**src/rtl/clock_lock_sequencer.sv**
```systemverilog
// clock_lock_sequencer
// Brings up a chain of cascaded clock primitives (PLL -> DCM -> ...) one stage
// at a time. A stage leaves reset only once every stage upstream of it has
// locked and settled. A stage that fails to lock in time is retried a bounded
// number of times. A lock loss rewinds the chain only from the lowest lost stage.
//
// Ports:
//   clk          free-running reference clock (also feeds the first primitive)
//   rst_n        asynchronous active-low reset
//   restart      one-cycle synchronous request to re-sequence from stage 0
//   stage_locked raw LOCKED outputs of the primitives (asynchronous to clk)
//   stage_rst    active-high reset to each primitive, bit 0 = first stage
//   ready        every stage locked and settled
//   failed       sticky, set when a stage has exhausted its retries
//   fail_stage   index of the failing stage, valid while failed=1
//   cur_stage    stage currently being brought up (debug)
module clock_lock_sequencer #(
  parameter int N_STAGES      = 3,
  parameter int SYNC_DEPTH    = 2,
  parameter int RST_CYCLES    = 16,
  parameter int LOCK_TIMEOUT  = 65536,
  parameter int SETTLE_CYCLES = 256,
  parameter int MAX_RETRIES   = 3
) (
  input  logic                clk,
  input  logic                rst_n,
  input  logic                restart,
  input  logic [N_STAGES-1:0] stage_locked,
  output logic [N_STAGES-1:0] stage_rst,
  output logic                ready,
  output logic                failed,
  output logic [2:0]          fail_stage,
  output logic [2:0]          cur_stage
);

  localparam int CNT_MAX_A = (RST_CYCLES > LOCK_TIMEOUT) ? RST_CYCLES : LOCK_TIMEOUT;
  localparam int CNT_MAX   = (CNT_MAX_A > SETTLE_CYCLES) ? CNT_MAX_A : SETTLE_CYCLES;
  localparam int CW        = $clog2(CNT_MAX + 1);
  localparam int RW        = (MAX_RETRIES > 0) ? $clog2(MAX_RETRIES + 1) : 1;

  typedef enum logic [2:0] {
    ST_HOLD,
    ST_WAIT,
    ST_SETTLE,
    ST_RUN,
    ST_FAILED
  } state_t;

  state_t              state, state_n;
  logic [CW-1:0]       cnt, cnt_n;
  logic [RW-1:0]       retries, retries_n;
  logic [2:0]          cur, cur_n;
  logic [N_STAGES-1:0] stage_rst_n;
  logic                ready_n, failed_n;
  logic [2:0]          fail_stage_n;

  logic [N_STAGES-1:0] sync_q [SYNC_DEPTH];
  logic [N_STAGES-1:0] lock_s;

  logic                cur_lock, up_loss, any_loss;
  logic [2:0]          loss_idx;
  logic [N_STAGES-1:0] cur_bit, cur_mask, rew_mask;
  logic                timeout, rewind;

  // Lock synchronisers; every decision below uses lock_s only.
  always_ff @(posedge clk or negedge rst_n) begin
    if (!rst_n) begin
      for (int i = 0; i < SYNC_DEPTH; i++) sync_q[i] <= '0;
    end else begin
      sync_q[0] <= stage_locked;
      for (int i = 1; i < SYNC_DEPTH; i++) sync_q[i] <= sync_q[i-1];
    end
  end

  assign lock_s    = sync_q[SYNC_DEPTH-1];
  assign cur_stage = cur;

  // Per-stage decode. The loop runs downwards so the lowest lost stage wins.
  always_comb begin
    cur_lock = 1'b0;
    up_loss  = 1'b0;
    any_loss = 1'b0;
    loss_idx = '0;
    cur_bit  = '0;
    cur_mask = '0;
    rew_mask = '0;
    for (int k = N_STAGES - 1; k >= 0; k--) begin
      if (3'(k) == cur) begin
        cur_lock   = lock_s[k];
        cur_bit[k] = 1'b1;
      end
      if (3'(k) >= cur) cur_mask[k] = 1'b1;
      if (!lock_s[k]) begin
        any_loss = 1'b1;
        loss_idx = 3'(k);
        if (3'(k) < cur) up_loss = 1'b1;
      end
    end
    for (int k = 0; k < N_STAGES; k++) begin
      if (3'(k) >= loss_idx) rew_mask[k] = 1'b1;
    end
  end

  // Next-state logic. Priority: restart > upstream loss > current-stage events.
  always_comb begin
    state_n      = state;
    cnt_n        = cnt;
    retries_n    = retries;
    cur_n        = cur;
    stage_rst_n  = stage_rst;
    ready_n      = ready;
    failed_n     = failed;
    fail_stage_n = fail_stage;
    timeout      = 1'b0;
    rewind       = 1'b0;

    case (state)
      ST_HOLD: begin
        stage_rst_n = stage_rst | cur_mask;
        if (cnt == CW'(RST_CYCLES - 1)) begin
          stage_rst_n = (stage_rst | cur_mask) & ~cur_bit;
          cnt_n       = '0;
          state_n     = ST_WAIT;
        end else begin
          cnt_n = cnt + CW'(1);
        end
      end
      ST_WAIT: begin
        if (up_loss) begin
          rewind = 1'b1;
        end else if (cur_lock) begin
          cnt_n   = '0;
          state_n = ST_SETTLE;
        end else if (cnt == CW'(LOCK_TIMEOUT - 1)) begin
          timeout = 1'b1;
        end else begin
          cnt_n = cnt + CW'(1);
        end
      end
      ST_SETTLE: begin
        // A glitch on the current lock during settle counts as a failed attempt.
        if (up_loss) begin
          rewind = 1'b1;
        end else if (!cur_lock) begin
          timeout = 1'b1;
        end else if (cnt == CW'(SETTLE_CYCLES - 1)) begin
          cnt_n = '0;
          if (cur == 3'(N_STAGES - 1)) begin
            ready_n = 1'b1;
            state_n = ST_RUN;
          end else begin
            cur_n     = cur + 3'd1;
            retries_n = '0;
            state_n   = ST_HOLD;
          end
        end else begin
          cnt_n = cnt + CW'(1);
        end
      end
      ST_RUN: begin
        if (any_loss) rewind = 1'b1;
      end
      ST_FAILED: begin
      end
      default: state_n = ST_HOLD;
    endcase

    // Rewind from the lowest lost stage; stages below it keep running.
    if (rewind) begin
      cur_n       = loss_idx;
      stage_rst_n = stage_rst | rew_mask;
      ready_n     = 1'b0;
      retries_n   = '0;
      cnt_n       = '0;
      state_n     = ST_HOLD;
    end

    if (timeout) begin
      cnt_n = '0;
      if (retries < RW'(MAX_RETRIES)) begin
        retries_n   = retries + RW'(1);
        stage_rst_n = stage_rst | cur_bit;
        state_n     = ST_HOLD;
      end else begin
        failed_n     = 1'b1;
        fail_stage_n = cur;
        stage_rst_n  = stage_rst | cur_mask;
        ready_n      = 1'b0;
        state_n      = ST_FAILED;
      end
    end

    if (restart) begin
      state_n     = ST_HOLD;
      cnt_n       = '0;
      retries_n   = '0;
      cur_n       = '0;
      stage_rst_n = '1;
      ready_n     = 1'b0;
      failed_n    = 1'b0;
    end
  end

  always_ff @(posedge clk or negedge rst_n) begin
    if (!rst_n) begin
      state      <= ST_HOLD;
      cnt        <= '0;
      retries    <= '0;
      cur        <= '0;
      stage_rst  <= '1;
      ready      <= 1'b0;
      failed     <= 1'b0;
      fail_stage <= '0;
    end else begin
      state      <= state_n;
      cnt        <= cnt_n;
      retries    <= retries_n;
      cur        <= cur_n;
      stage_rst  <= stage_rst_n;
      ready      <= ready_n;
      failed     <= failed_n;
      fail_stage <= fail_stage_n;
    end
  end

endmodule
```
**config.mk**
```make
export PLATFORM = asap7
export DESIGN_NAME = clock_lock_sequencer
export DESIGN_NICKNAME = d
export VERILOG_FILES = /design/src/rtl/clock_lock_sequencer.sv
export SDC_FILE = /design/constraint.sdc
export NUM_CORES = 1
export LEC_CHECK = 0
export BUFFER_PORTS_ARGS = -buffer_cell BUFx3_ASAP7_75t_R
export CORE_MARGIN = 0.5
export CORE_UTILIZATION = 55
export CORNER = BC
export DETAILED_ROUTE_END_ITERATION = 10
export PLACE_DENSITY = 0.74
export SLEW_MARGIN = 25
export SYNTH_ARGS = -nofsm -noshare
export SYNTH_HDL_FRONTEND = slang
export SYNTH_SLANG_ARGS = --single-unit
```
**constraint.sdc**
```tcl
# times in ps, capacitances in fF
create_clock -name clk -period 260 [get_ports clk]
set_clock_uncertainty 15 [all_clocks]
set_input_delay 39 -clock clk [delete_from_list [all_inputs] [get_ports clk]]
set_output_delay 39 -clock clk [all_outputs]
set_load 10 [all_outputs]
```
### Word level (Yosys, flattened, before mapping)

Index checks and enable logic that the tools add are counted.

| word-level totals | value |
|---|---|
| input bits | 6 |
| output and inout bits | 11 |
| register bits after elaboration | 39 |
| word-level logic and storage cells | 155 |

| operators by class | value |
|---|---|
| add/sub/neg operators | 3 |
| reductions and logical operators | 15 |
| equality and inequality tests | 21 |
| bitwise gates (word level) | 6 |
| order comparisons | 10 |
| mux-type cells | 90 |

Operator list:

| kind | count |
|---|---|
| two-way mux 17 bit | 10 |
| two-way mux 3 bit | 25 |
| one-hot mux 17 bit (3 select lines) | 1 |
| two-way mux 1 bit | 40 |
| inequality test 5 bit (second input constant) | 6 |
| two-way mux 2 bit | 11 |
| adder 17 x 1 -> 17 bit (second input constant) | 1 |
| equality test 17 x 16 -> 1 bit (second input constant) | 1 |
| equality test 17 x 4 -> 1 bit (second input constant) | 1 |
| equality test 17 x 8 -> 1 bit (second input constant) | 1 |
| greater-or-equal comparator 1 x 3 -> 1 bit (first input constant) | 4 |
| one-hot mux 3 bit (4 select lines) | 1 |
| AND reduction 5 bit | 2 |
| equality test 3 x 2 -> 1 bit (second input constant) | 3 |
| bitwise OR 3 bit | 3 |
| nonzero test 3 bit | 3 |
| AND reduction 7 bit | 1 |
| greater-or-equal comparator 2 x 3 -> 1 bit (first input constant) | 2 |
| zero test 3 bit | 2 |
| < comparator 1 x 3 -> 1 bit (first input constant) | 2 |
| inequality test 6 bit (second input constant) | 1 |
| nonzero test 6 bit | 1 |
| inequality test 4 x 1 -> 1 bit (second input constant) | 1 |
| one-hot mux 1 bit (2 select lines) | 2 |
| 18 further kinds | 20 |

### Logic depth before layout (Yosys ltp)

Gate-level depths: netlist of run 1.

| logic depth | value |
|---|---|
| word-level depth | 13 |
| depth in mapped cells | 10 |
| gate-level depth less buffers | 7 |

### Worst setup path before layout of run 1

Ideal clock, no wire load.

| timing | value |
|---|---|
| path kind | reg2reg |
| start point | register cnt[2] |
| end point | register cnt[14] |
| stages on the path, launching flop included | 10 |
| arrival time | 253.7 ps |
| period minus slack after synthesis | 273.9 ps |
| setup time | 5.3 ps |
| setup slack | -13.9 ps |
| data required time | 239.7 ps |
| path buffers | 2 |
| cell sequence | DFFASRHQNx1 > OR5x1 > OR4x2 > OA21x2 > AO221x1 > AND4x2 > BUFx6f > BUFx6f > AO21x1 > AO22x2 |

| between the ends | value |
|---|---|
| longest elaborated chain between the ends | 8 |
| elaborated cells on any way between the ends | 25 |
| classes of those cells | add/sub: 1; eq/ne: 7; mux: 15; reduce/logical: 2 |

RTL lines:

| what | RTL line | RTL |
|---|---|---|
| start: declaration | 50 | `logic [CW-1:0] cnt, cnt_n;` |
| start signal: assignment | 216 | `cnt <= cnt_n;` |
| adder 17 x 1 -> 17 bit / equality test 17 x 8 -> 1 bit (equally long branches) | n/a |  |
| two-way mux 17 bit (on tied branches) | 146, 134 |  |
| two-way mux 17 bit (on tied branches) | 144, 131 |  |
| two-way mux 17 bit (on tied branches) | 142, 129 |  |
| one-hot mux 17 bit (3 select lines) | 117 | `case (state)` |
| two-way mux 17 bit | 169 | `if (rewind) begin` |
| two-way mux 17 bit | 178 | `if (timeout) begin` |
| two-way mux 17 bit | 193 | `if (restart) begin` |

Several ways; a longest one is shown, not always the timed one. The select of a mux whose other input is x is not followed.
A chain may end at the register's enable or synchronous reset.

### Final worst setup path of run 1

| timing | value |
|---|---|
| start point | register cnt[2] |
| end point | register cnt[12] |

Same word-level chain as after synthesis.

==> metrics list, run 1 <==
- Worst relative slew slack: 0.703
- Vias: 3,062
- Final instance area: 46.8 um^2
* CTS tree: done
- Required time reported for the critical path endpoint: 272 ps
- In this run, the number of DRC markers left after iteration 0 of detailed routing was 61.
- Count of placed standard cells including taps: 422
* Routability-driven placement congestion ratio: 0.564
* Number of antenna diodes: 0
- Root buffer selected by CTS: BUFx2_ASAP7_75t_R
- The pre-antenna-repair detailed-routing pass consisted of 3 iterations.
* Wire length of the first global-routing pass: 1200 um
- Pin count of the biggest net entering global routing: 40
- Standard cell core area: 66.0 um^2
- Number of distinct library cell variants in the gate-level netlist after synthesis: 37
* Period utilisation layout: 0.999
- Die Y: 9.21 um
- Critical path endpoint category: flip-flop
* Peak ir drop on the vdd network: 2430 uV
* Syn-to-layout area delta: 26.0%
* Synth warnings: 1
* RSZ-0062 raised after global routing: yes
* Number of top-level design ports: 17
- The cell count after synthesis came out at 287.
- Final routed wire length divided by cell count: 1.69 um
- Drt total wl: 749 um
- Summed over all failing endpoints, the final setup total negative slack is 0 ps.
* Setup Viol. Count Final: 0
- Final cell count without fillers: 444
- STA puts the critical path data arrival time at 272 ps.
- The smallest clock period supported by the final layout is computed as 260 ps.
* Worst-margin pin slew: 95.0 ps
- The tightest min-delay check is of the input port to async pin type.
- For this run, the total global-route usage over all layers was measured as 0.107.
* Clock input transition at the sequential cells of the worst setup and hold paths: 26 ps
- Once detailed placement completed, the half-perimeter wirelength came to 537 um.
* Mapped Avg Cell Area: 0.129 um^2
- Bufs on Longest Clock Path: 2
- The biggest area contributor in the post-synthesis netlist is DFFASRHQNx1_ASAP7_75t_R.
- Of the post-synthesis cell area, the dominant cell type holds 0.398.
- Largest driver fanout on the critical path: 4
* Most common flop cell mapped by yosys: DFFASRHQNx1_ASAP7_75t_R
- Across all hold checks on the routed design, the worst slack comes to 0.497 ps.
* Cells taking the most area after synthesis: DFFASRHQNx1_ASAP7_75t_R, AO21x1_ASAP7_75t_R, INVx1_ASAP7_75t_R
- Share of final-layout standard cells stronger than drive strength 1: 0.357
- Via/cell ratio: 6.90
- Number of fill cells: 382
* Most numerous cell in the Yosys netlist: INVx1_ASAP7_75t_R
- For this run, the share of the core covered by cells in the final layout is 0.708.
* DRC violations left: 0
* Status: complete, no violations
- Final-report hold violation count: 0
- Maximum clock rate: 3850 MHz
- The number of global-route vias before repair was 2,748.
- The detailed router put a total of 287 um of wire on M2.
* Count of max-cap constraint violations: 0
* Total clock buffers created by CTS: 5
* Detail Route M3 WL: 371 um
* Amount of wire on M4 after detailed routing: 82 um
- Most numerous cell types in the synthesized netlist: INVx1_ASAP7_75t_R, DFFASRHQNx1_ASAP7_75t_R, AO21x1_ASAP7_75t_R
* Row Count: 30
- Once placement finished, the instance area stood at 44.0 um^2.
* Power density over the cells: 6890 mW/mm^2
* Startpoint class of the critical path: flip-flop
* Final global-route overflow total: 0
- Cell area after synthesis: 37.1 um^2
- Die span in x: 9.21 um
* H-tree level count: 2
- Seq. cell area: 14.8 um^2
* CP Launch Point: cnt[2]
- The clock drives 39 sinks.
* Lkg Pwr: 28.8 nW
- Net count of the finished layout: 389
- For the worst-skew pair, the clock arrives at the later sink with an insertion delay of 40 ps.
* Antenna Violating Nets Remaining: 0
- The startpoint identified for the worst register-to-register timing path is cnt[2].
- After synthesis the netlist holds a flip-flop and latch count of 39.
* Critical path class: flip-flop to flip-flop
* Async set or reset register ratio after synthesis: 1.00
* Number of buffer cells added on primary ports: 16
- Initial core utilization: 0.562
* Sequential-to-total area share from yosys stat: 0.398
* Max-slew violation count: 0
- The die covers 84.9 um^2.
- Multi-input logic area: 19.8 um^2
[stage by stage]
| step | power (mW) | setup slack [ps] |
|---|---|---|
| after global routing | 0.330 | -2.93 |
| after CTS | 0.320 | 0.984 |
| after floorplan | 0.175 | -8.36 |
| after detailed placement | 0.186 | 0.859 |
| final | 0.322 | 0.163 |
| after global placement | 0.186 | 2.05 |
[final cells by class]
type                            instances  area share
Multi-Input combinational cell        187       0.423
Sequential cell                        39       0.316
Timing Repair Buffer                   66       0.127
Inverter                               45      0.0433
Tap cell                               60      0.0374
Tie cell                               39      0.0365
Clock buffer                            8      0.0159
[repair_timing]
item / CTS / global route
setup buffers: 2 / 2
pin swaps: 1 / 19
hold endpoints to repair: 41 / 0
setup endpoints to repair: 5 / 10
gates cloned: 0 / 2
hold buffers: 8 / 0
resized for setup: 2 / 8
[critical path, stage by stage, from the launching register on]
cell and delay, ps:
DFFASRHQNx1_ASAP7_75t_R 51, OR5x1_ASAP7_75t_R 42, OR4x2_ASAP7_75t_R 35, BUFx6f_ASAP7_75t_R 15, OR3x1_ASAP7_75t_R 21, OR2x2_ASAP7_75t_R 20
INVx2_ASAP7_75t_R 7, AND5x2_ASAP7_75t_R 29, AO21x1_ASAP7_75t_R 12
[kinds of logic (layout without fill, tap and decap cells)]
group                  after synthesis  in the layout  synth area share
AND/OR/NAND/NOR                    104            104             0.268
AO/OA/AOI/OAI                       82             82             0.239
buffers and inverters               60            119            0.0896
flip-flops                          39             39             0.398
other                                1             39           0.00118
XOR/XNOR                             1              1           0.00432
[cells in the final DEF (no fill, tap or decap), types with 2 or more instances in the layout]
| master | instances |
|---|---|
| AO32x1_ASAP7_75t_R | 3 |
| AND2x4_ASAP7_75t_R | 2 |
| AND4x1_ASAP7_75t_R | 12 |
| AND5x2_ASAP7_75t_R | 4 |
| AND3x1_ASAP7_75t_R | 17 |
| AO22x1_ASAP7_75t_R | 2 |
| INVx2_ASAP7_75t_R | 2 |
| OR5x1_ASAP7_75t_R | 3 |
| OR2x2_ASAP7_75t_R | 8 |
| AO221x1_ASAP7_75t_R | 2 |
| AO21x1_ASAP7_75t_R | 28 |
| OR4x1_ASAP7_75t_R | 7 |
| AOI21x1_ASAP7_75t_R | 6 |
| NAND2x1_ASAP7_75t_R | 5 |
| BUFx6f_ASAP7_75t_R | 5 |
| AND5x1_ASAP7_75t_R | 3 |
| BUFx2_ASAP7_75t_R | 15 |
| OA211x2_ASAP7_75t_R | 8 |
| OAI22x1_ASAP7_75t_R | 2 |
| AND2x2_ASAP7_75t_R | 7 |
| OAI21x1_ASAP7_75t_R | 5 |
| OA21x2_ASAP7_75t_R | 15 |
| OR4x2_ASAP7_75t_R | 3 |
| AND4x2_ASAP7_75t_R | 2 |
| DFFASRHQNx1_ASAP7_75t_R | 39 |
| OA22x2_ASAP7_75t_R | 2 |
| BUFx3_ASAP7_75t_R | 53 |
| OR3x1_ASAP7_75t_R | 8 |
| TIEHIx1_ASAP7_75t_R | 39 |
| AO22x2_ASAP7_75t_R | 3 |
| INVx1_ASAP7_75t_R | 42 |
| AO21x2_ASAP7_75t_R | 3 |
| NOR2x1_ASAP7_75t_R | 21 |
[worst paths after layout]
kind,slack [ps],endpoint,cells after the start
min reg2reg,16,lock_s[2],1
min in group clk,4,sync_q[3],3
max,0.2,cnt[12],8
max reg2reg,0.2,cnt[12],8
max in group asynchronous,184,stage_rst[0],2
min,0.5,sync_q[3],2
[registers in the layout (all words and copies together), names as in the netlist]
| register | count |
|---|---|
| cur_stage | 3 |
| stage_rst | 3 |
| ready | 1 |
| failed | 1 |
| cnt | 17 |
| fail_stage | 3 |
| retries | 2 |
| lock_s | 3 |
| sync_q | 3 |
| state | 3 |
[layer usage]
metal  global-route usage  vias up  share of wire
M2                  0.273     1655           0.38
M1                      -     1173              -
M6                      0        0              0
M4                 0.0210       10           0.11
M3                  0.213      224           0.50
M7                      0        -              0
M5                 0.0164        0         0.0093
[report_power, final]
part | internal (mW) | switching [mW]
logic | 0.0180 | 0.0258
clock network | 0.0618 | 0.0735
registers | 0.140 | 0.00262
Power figures use the tool's default switching activity.
==> run 2, diff against run 1 <==
--- a/config.mk
+++ b/config.mk
@@ -11,6 +11,7 @@
 export CORNER = BC
 export DETAILED_ROUTE_END_ITERATION = 10
 export PLACE_DENSITY = 0.74
+export SETUP_SLACK_MARGIN = 20.0
 export SLEW_MARGIN = 25
 export SYNTH_ARGS = -nofsm -noshare
 export SYNTH_HDL_FRONTEND = slang
==> metrics list, run 2 (same netlist as run 1, synthesis figures left out) <==
- Die span in x: 9.21 um (unchanged)
- Lkg Pwr: 31.5 nW (+9.2%)
* Clock latency on the worst-skew pair: 41 ps (about the same)
- The transition at the pin with the smallest max-transition slack is 109 ps (+13.8 ps).
- The area occupied by multi-input gates is 20.0 um^2 (+1.2%).
- The number of diodes was 0 (unchanged).
* Net count of the finished layout: 406 (+4.4%)
- The boundary pin count was 17 (unchanged).
* DRC violations left: 0 (unchanged)
- The number of global-route vias before repair came to 2,827 (+2.9%).
- The sequential cell area is 14.8 um^2 (unchanged).
* Register ranked first by flip-flop count: cnt
- Commonest cells after routing, fill and taps aside: BUFx3_ASAP7_75t_R, INVx1_ASAP7_75t_R, DFFASRHQNx1_ASAP7_75t_R, TIEHIx1_ASAP7_75t_R, AO21x1_ASAP7_75t_R
- The clock transition at the registers of the reported paths came to 27 ps (about the same).
- Min-delay src: restart
- First DRT Iteration DRCs: 45 (-26%)
- The proportion of layout cells with a drive suffix above 1 was 0.392 (+0.0348).
- The largest incremental delay on the critical path is 47 ps (-4 ps).
* Critical path endpoint category: flip-flop
* M2 routed wirelength after detailed routing: 293 um (+2.1%)
* Number of fill cells: 340 (-11%)
- The number of buffers created by CTS came to 5 (unchanged).
- The global router's overall resource usage was 0.116 (+0.00861).
- The wire length on M4 was 85 um (+3.7%).
- The worst hold path was traced through 3 stages.
- Register-to-Register Path Depth: 9 (+1)
- The clock network fraction of total power was 0.425 (+0.005).
- H-tree level count: 2 (unchanged)
- The detailed placement HPWL came to 555 um (+3.4%).
- In this run the critical register-to-register path is captured at stage_rst[0].
- Power density over the cells: 6730 mW/mm^2 (-2.4%)
- The area growth from synthesis to layout is 31.4%.
- Traced cell by cell, the critical path runs through BUFx3 > OR4x1 > OR2x2 > OA33x2 > OR4x2 > BUFx6f > AND4x2 > OR4x1 > NAND2x1.
* Internal power consumption: 0.217 mW (-1.6%)
* Startpoint class of the critical path: flip-flop
- The global placer's final weighted congestion was 0.572 (+1.5%).
- The critical path is of the flip-flop to flip-flop type.
* Maximum clock rate: 3820 MHz (-0.64%)
- The leftover overflow at the end of global routing was 0 (unchanged).
- Leaving out fill and tap cells, the most frequent cell in the layout is BUFx3_ASAP7_75t_R.
- CTS tree: done
- Count of placed standard cells including taps: 424 (+0.47%)
* Fraction of power spent switching nets: 0.339 (+0.0227)
- End-of-flow core utilization: 0.738 (+0.0300)
* Min setup slack post-route: -1.51 ps (-1.68 ps)
- The fraction of power consumed by sequential logic is 0.436 (-0.008).
- The global-route wire length before repair is 1280 um (+6.4%).
* Number of buffer cells added on primary ports: 16 (unchanged)
* Antenna Violating Nets Remaining: 0 (unchanged)
- The deepest clock path buffer count was 2 (unchanged).
* Die Area: 84.9 um^2 (unchanged)
* Root buffer selected by CTS: BUFx2_ASAP7_75t_R
- Pin count of the biggest net entering global routing: 40 (unchanged)
* Minimum clock period after layout: 262 ps (+1.68 ps)
- The tightest slew margin relative to the limit is 0.660 (-0.0432).
* Net switching power: 0.111 mW (+9.1%)
- Peak ir drop on the vdd network: 2770 uV (+14%)
- The total routed wirelength was 806 um (+7.6%).
* Slowest cell on the critical path: DFFASRHQNx1_ASAP7_75t_R
- Period utilisation layout: 1.01 (+0.00645)
- Largest register FFs: 17 (unchanged)
- Setup Viol. Count Final: 4 (+4)
* Initial core utilization: 0.562 (unchanged)
- The max-slew violation count came to 0 (unchanged).
- The detail-routed net length per standard cell is 1.75 um (+3.6%).
- Vias: 3,128 (+2.2%)
* Detail Route M3 WL: 412 um (+11%)
- RSZ-0062 raised after global routing: yes
* Standard cell core area: 66.0 um^2 (unchanged)
* Final-report hold violation count: 0 (unchanged)
- Die Y: 9.21 um (unchanged)
* Status: finished, violations left
- R2R Setup Slk: -2 ps (-2 ps)
- Post-DP Area: 44.2 um^2 (+0.50%)
- Final instance area: 48.7 um^2 (+4.2%)
* Required time reported for the critical path endpoint: 273 ps (about the same)
- Via/cell ratio: 6.79 (-1.6%)
- WP data arrival: 274 ps (+2 ps)
- The largest fanout on the critical path was 5 (+1).
- Final cell count without fillers: 461 (+3.8%)
* Row Count: 30 (unchanged)
- Among the stages of the critical path, the cell type that occurs most often is OR4x1_ASAP7_75t_R.
* Worst reg2reg startpoint: cnt[4]
- Initial DRT Pass Iterations: 4 (+1)
- Count of max-cap constraint violations: 0 (unchanged)
- Violated checks: setup timing
* Hold EP: failed
- Hold Crit Class: input port to flip-flop
- Comb power frac: 0.139 (+0.003)
- The total clock sinks is 39 (unchanged).
[run 2: cell types whose count changed in the layout (fill, tap and decap cells not counted), sizes merged]
cell / delta
INV: +2
BUF: +15
[run 2: worst max-delay path: cells and delay by family, from the launching register on]
family	cells	cell delay (ps)
AND/OR/NAND/NOR	6	128
buffers and inverters	2	32
AO/OA/AOI/OAI	1	25
flip-flops	1	47
[run 2: how the worst max path moves through the flow]
stage,from,cells past startpoint,to,slack (ps)
detailed placement,cnt[3],8,cnt[5],-5
global route,lock_s[1],8,cnt[2],-6
global placement,cnt[3],8,cnt[5],-3
CTS,cnt[4],9,stage_rst[0],-0.7
floorplan,cnt[0],9,cnt[5],-8
finish,cnt[4],9,stage_rst[0],-2
[run 2: repair_timing]
| action | CTS | global route |
|---|---|---|
| setup endpoints to repair | 28 | 31 |
| pin swaps | 18 | 23 |
| endpoints found under the hold margin | 42 | 4 |
| hold buffers | 8 | 4 |
| gates cloned | 1 | 1 |
| setup buffers | 12 | 3 |
| gates resized for setup | 7 | 9 |
[run 2: power groups by stage]
stage | combinational (mW) | sequential, mW | clock (mW)
after floorplan | 0.0266 | 0.148 | 0
after detailed placement | 0.0383 | 0.148 | 0
after global routing | 0.0476 | 0.143 | 0.145
final | 0.0455 | 0.143 | 0.139
after global placement | 0.0380 | 0.147 | 0
after CTS | 0.0418 | 0.143 | 0.140
[run 2: routing by layer]
| metal | vias to the layer above | global-route usage | part of all wire |
|---|---|---|---|
| M7 | - | 0 | 0 |
| M1 | 1207 | - | - |
| M5 | 2 | 0.0214 | 0.015 |
| M3 | 222 | 0.239 | 0.51 |
| M2 | 1680 | 0.282 | 0.36 |
| M4 | 17 | 0.0215 | 0.11 |
| M6 | 0 | 0 | 0.0012 |
[run 2: through the flow]
stage          power [mW]  worst slack, ps  hold WS [ps]  TNS (ps)
2_1_floorplan       0.175            -8.36         -1.79     -82.3
3_3_place_gp        0.185            -2.54          16.0     -9.11
3_5_place_dp        0.186            -4.80          16.4     -28.0
4_1_cts             0.324           -0.658          1.59    -0.936
5_1_grt             0.336            -5.77          3.85     -41.4
6_report            0.328            -1.51          4.38     -3.43
[run 2: area by class of cell]
cell class                      instances  area share
Clock buffer                            6      0.0123
Clock inverter                          2     0.00359
Multi-Input combinational cell        187       0.411
Tap cell                               60      0.0359
Inverter                               45      0.0422
Sequential cell                        39       0.303
Tie cell                               39      0.0350
Timing Repair Buffer                   83       0.157
==> run 3, diff against run 2 <==
--- a/config.mk
+++ b/config.mk
@@ -5,12 +5,13 @@
 export SDC_FILE = /design/constraint.sdc
 export NUM_CORES = 1
 export LEC_CHECK = 0
+export ABC_AREA = 1
 export BUFFER_PORTS_ARGS = -buffer_cell BUFx3_ASAP7_75t_R
 export CORE_MARGIN = 0.5
-export CORE_UTILIZATION = 55
+export CORE_UTILIZATION = 56
 export CORNER = BC
 export DETAILED_ROUTE_END_ITERATION = 10
-export PLACE_DENSITY = 0.74
+export PLACE_DENSITY = 0.75
 export SETUP_SLACK_MARGIN = 20.0
 export SLEW_MARGIN = 25
 export SYNTH_ARGS = -nofsm -noshare
==> metrics list, run 3 <==
- The initial cell density of the core came to 0.574 (+0.0125).
- The proportion of layout cells with a drive suffix above 1 was 0.300 (-0.0913).
* Number of distinct library cell variants in the gate-level netlist after synthesis: 27 (-27%)
* Number of fill cells: 416 (+22%)
* RSZ-0062 raised after global routing: yes
- The period utilization was 0.991 (-0.0144).
* Setup Viol. Count Final: 0 (-4)
- The detail-routed net length per standard cell came to 1.66 um (-4.9%).
- H-tree level count: 2 (unchanged)
- The worst hold path belongs to the class input port to async pin.
- The sequential cell area was 14.8 um^2 (unchanged).
- The critical path in this run is classified as flip-flop to flip-flop.
- The data arrival time of the worst path was 269 ps (-5 ps).
- Final instance area: 62.0 um^2 (+27%)
- Power density over the cells: 21,000 mW/mm^2 (+210%)
- Initial DRT Pass Iterations: 4 (unchanged)
- The path depth of the worst reg2reg path came to 12 (+3).
- Async set or reset register ratio after synthesis: 1.00 (unchanged)
- The leftover overflow at the end of global routing came to 0 (unchanged).
- R2R Setup Slk: 2 ps (+4 ps)
- Synthesized instance count: 386 (+34%)
* First DRT Iteration DRCs: 48 (+6.7%)
- Worst relative slew slack: 0.697 (+0.0369)
- The number of nets in the layout came to 508 (+25%).
* Status: complete, no violations
* Minimum clock period after layout: 258 ps (-3.75 ps)
- The count of port buffers added during placement was 16 (unchanged).
- The proportion of synthesized chip area in sequential cells came to 0.304 (-0.0947).
* Placement-stage worst setup slack: 1.79 ps (+6.58 ps)
- The count of antenna-violating nets left after detailed routing is 0 (unchanged).
- Syn-to-layout area delta: 27.3%
- Number of antenna diodes: 0 (unchanged)
- The Yosys warning count came to 1 (unchanged).
- Clock tree synthesis selected as its root buffer the cell BUFx2_ASAP7_75t_R.
* CTS tree: done
* DRC violations left: 0 (unchanged)
* Most numerous cell in the Yosys netlist: NAND2x1_ASAP7_75t_R
- The number of core rows came to 34 (+13%).
- The mean area per synthesized cell came to 0.126 um^2 (-2.4%).
* Total half-perimeter wirelength after legalization and detailed placement: 677 um (+22%)
- The area of the mapped netlist is 48.7 um^2 (+31%).
* Internal power consumption: 0.610 mW (+180%)
- The leakage power summed over all cells was 36.2 nW (+15%).
* Register ranked first by flip-flop count: cnt
* Bufs on Longest Clock Path: 2 (unchanged)
* Portion of synthesized cell area occupied by the leading cell type: 0.304 (-0.0947)
- Comb power frac: 0.741 (+0.602)
- The average vias per placed instance came to 6.28 (-7.5%).
* Worst reg2reg startpoint: cur_stage[2]
* Worst-margin pin slew: 97.0 ps (-11.8 ps)
- Number of top-level design ports: 17 (unchanged)
* Commonest cells after routing, fill and taps aside: NAND2x1_ASAP7_75t_R, BUFx3_ASAP7_75t_R, INVx1_ASAP7_75t_R
- Cell type with the largest total area after synthesis: DFFASRHQNx1_ASAP7_75t_R
- The global placer's final weighted congestion is 0.589 (+3.0%).
- The flip-flop count of the largest register, all copies and words added is 17 (unchanged).
* Post-Route Setup TNS: 0 ps (+3.43 ps)
- The die boundary width was 10.3 um (+12%).
- Leaving out fill and tap cells, the most frequent cell in the layout is NAND2x1_ASAP7_75t_R.
- Wire length of the first global-routing pass: 1580 um (+24%)
* Tightest hold margin: 2.46 ps (-1.92 ps)
- The flop and latch count out of synthesis was 39 (unchanged).
- The pin count of the biggest net entering global routing came to 40 (unchanged).
- The timing-limited maximum frequency was 3880 MHz (+1.5%).
- Clock input transition at the sequential cells of the worst setup and hold paths: 29 ps (+2 ps)
- The fraction of power consumed by sequential logic is 0.151 (-0.285).
* Multi-input logic area: 31.6 um^2 (+58%)
- The critical path starts at cur_stage[2].
- Final-report hold violation count: 0 (unchanged)
- For this run, the leading register cell type out of synthesis is DFFASRHQNx1_ASAP7_75t_R.
- The smallest setup slack after layout was 2.24 ps (+3.75 ps).
- Standard cell core area: 84.8 um^2 (+28%)
- The required time reported for the critical path endpoint is 272 ps (about the same).
- Combined global-route utilization of all metal layers: 0.114 (-0.00204)
* Die Y: 10.3 um (+12%)
- The clock latency on the worst-skew pair came to 41 ps (about the same).
* Peak ir drop on the vdd network: 6740 uV (+140%)
* Critical path endpoint category: flip-flop
* Most numerous cell types in the synthesized netlist: NAND2x1_ASAP7_75t_R, INVx1_ASAP7_75t_R, NOR2x1_ASAP7_75t_R
- Startpoint class of the critical path: flip-flop
- The total via count after detailed routing is 3,584 (+15%).
* Number of sinks driven by the clock tree: 39 (unchanged)
* Max-slew violation count: 0 (unchanged)
- Worst R2R End: cnt[7]
- The clock network fraction of total power is 0.108 (-0.317).
* Post-layout power: 1.30 mW (+300%)
- Drt total wl: 949 um (+18%)
- The number of buffers created by CTS is 5 (unchanged).
- The number of max-capacitance violations reported came to 0 (unchanged).
* Post-DP Area: 55.9 um^2 (+26%)
* Largest driver fanout on the critical path: 6 (+1)
* Die Area: 107 um^2 (+26%)
- The switching power share of the total came to 0.531 (+0.192).
- Cells taking the most area after synthesis: DFFASRHQNx1_ASAP7_75t_R, NAND2x1_ASAP7_75t_R, NOR3x1_ASAP7_75t_R
- The total net switching power is 0.690 mW (+520%).
* Vias in the first global route: 3,323 (+18%)
## run 3: changes by cell type after synthesis, moves of 10 or more
cell                 change
NOR2x1_ASAP7_75t_R      +19
AND4x1_ASAP7_75t_R      -10
OAI21x1_ASAP7_75t_R     +19
NOR3x1_ASAP7_75t_R      +27
NAND3x1_ASAP7_75t_R     +19
NAND2x1_ASAP7_75t_R     +73
## run 3: worst max-delay path by stage
| stage | slack [ps] | end | cells after the start |
|---|---|---|---|
| after floorplan | -10 | cnt[9] | 11 |
| after global placement | 2 | state[1] | 12 |
| after detailed placement | 2 | state[1] | 12 |
| after CTS | 7 | cnt[1] | 12 |
| after global routing | -6 | cnt[1] | 12 |
| final | 2 | cnt[7] | 12 |
## run 3: cell families after synthesis
family / after synthesis / share of synthesized area
other: 1 / 0.000898
buffers and inverters: 71 / 0.0812
AOI/OAI and AO/OA: 67 / 0.146
and+or+nand+nor: 202 / 0.448
DFF: 39 / 0.304
xor gates and xnor gates: 6 / 0.0198
## run 3: critical path, stage by stage (launching register included)
cell and delay, ps:
DFFASRHQNx1_ASAP7_75t_R 51, BUFx3_ASAP7_75t_R 19, NAND2x2_ASAP7_75t_R 17, NOR3x1_ASAP7_75t_R 19, NOR3x1_ASAP7_75t_R 20, BUFx6f_ASAP7_75t_R 17
NAND2x2_ASAP7_75t_R 6, NAND2x1_ASAP7_75t_R 11, NOR2x2_ASAP7_75t_R 16, BUFx6f_ASAP7_75t_R 20, NOR3x1_ASAP7_75t_R 13, NAND2x1_ASAP7_75t_R 8
NAND2x1_ASAP7_75t_R 8
## run 3: what timing repair did
| action | CTS | global route |
|---|---|---|
| cloned | 4 | 0 |
| hold buffers | 8 | 0 |
| resized for setup | 22 | 9 |
| setup buffers | 24 | 4 |
| hold endpoints to repair | 40 | 0 |
| setup endpoints to repair | 31 | 32 |
| pin swaps | 30 | 14 |
## run 3: layout make-up
type                            instances  share of cell area
Multi-Input combinational cell        275               0.511
Sequential cell                        39               0.239
Timing Repair Buffer                   86               0.137
Inverter                               56              0.0416
Tap cell                               68              0.0320
Tie cell                               39              0.0275
Clock buffer                            7              0.0108
Clock inverter                          1             0.00141
## run 3: layer usage
metal	part of all wire	wire length, um	GRT usage
M4	0.11	100	0.0187
M2	0.38	361	0.290
M7	0	0	0
M6	0	0	0
M5	0.013	12	0.0195
M3	0.50	475	0.226
## run 3: power groups by stage
| stage | sequential, mW | clock, mW | combinational [mW] |
|---|---|---|---|
| 2_1_floorplan | 0.202 | 0 | 0.663 |
| 3_3_place_gp | 0.206 | 0 | 0.767 |
| 3_5_place_dp | 0.207 | 0 | 0.771 |
| 4_1_cts | 0.197 | 0.140 | 0.923 |
| 5_1_grt | 0.198 | 0.145 | 0.996 |
| 6_report | 0.197 | 0.140 | 0.963 |
## run 3: stage by stage
step,utilization,cells
after CTS,0.718,567
after global placement,0.659,523
after detailed placement,0.659,523
final,0.731,571
after floorplan,-,424
after global routing,0.731,571
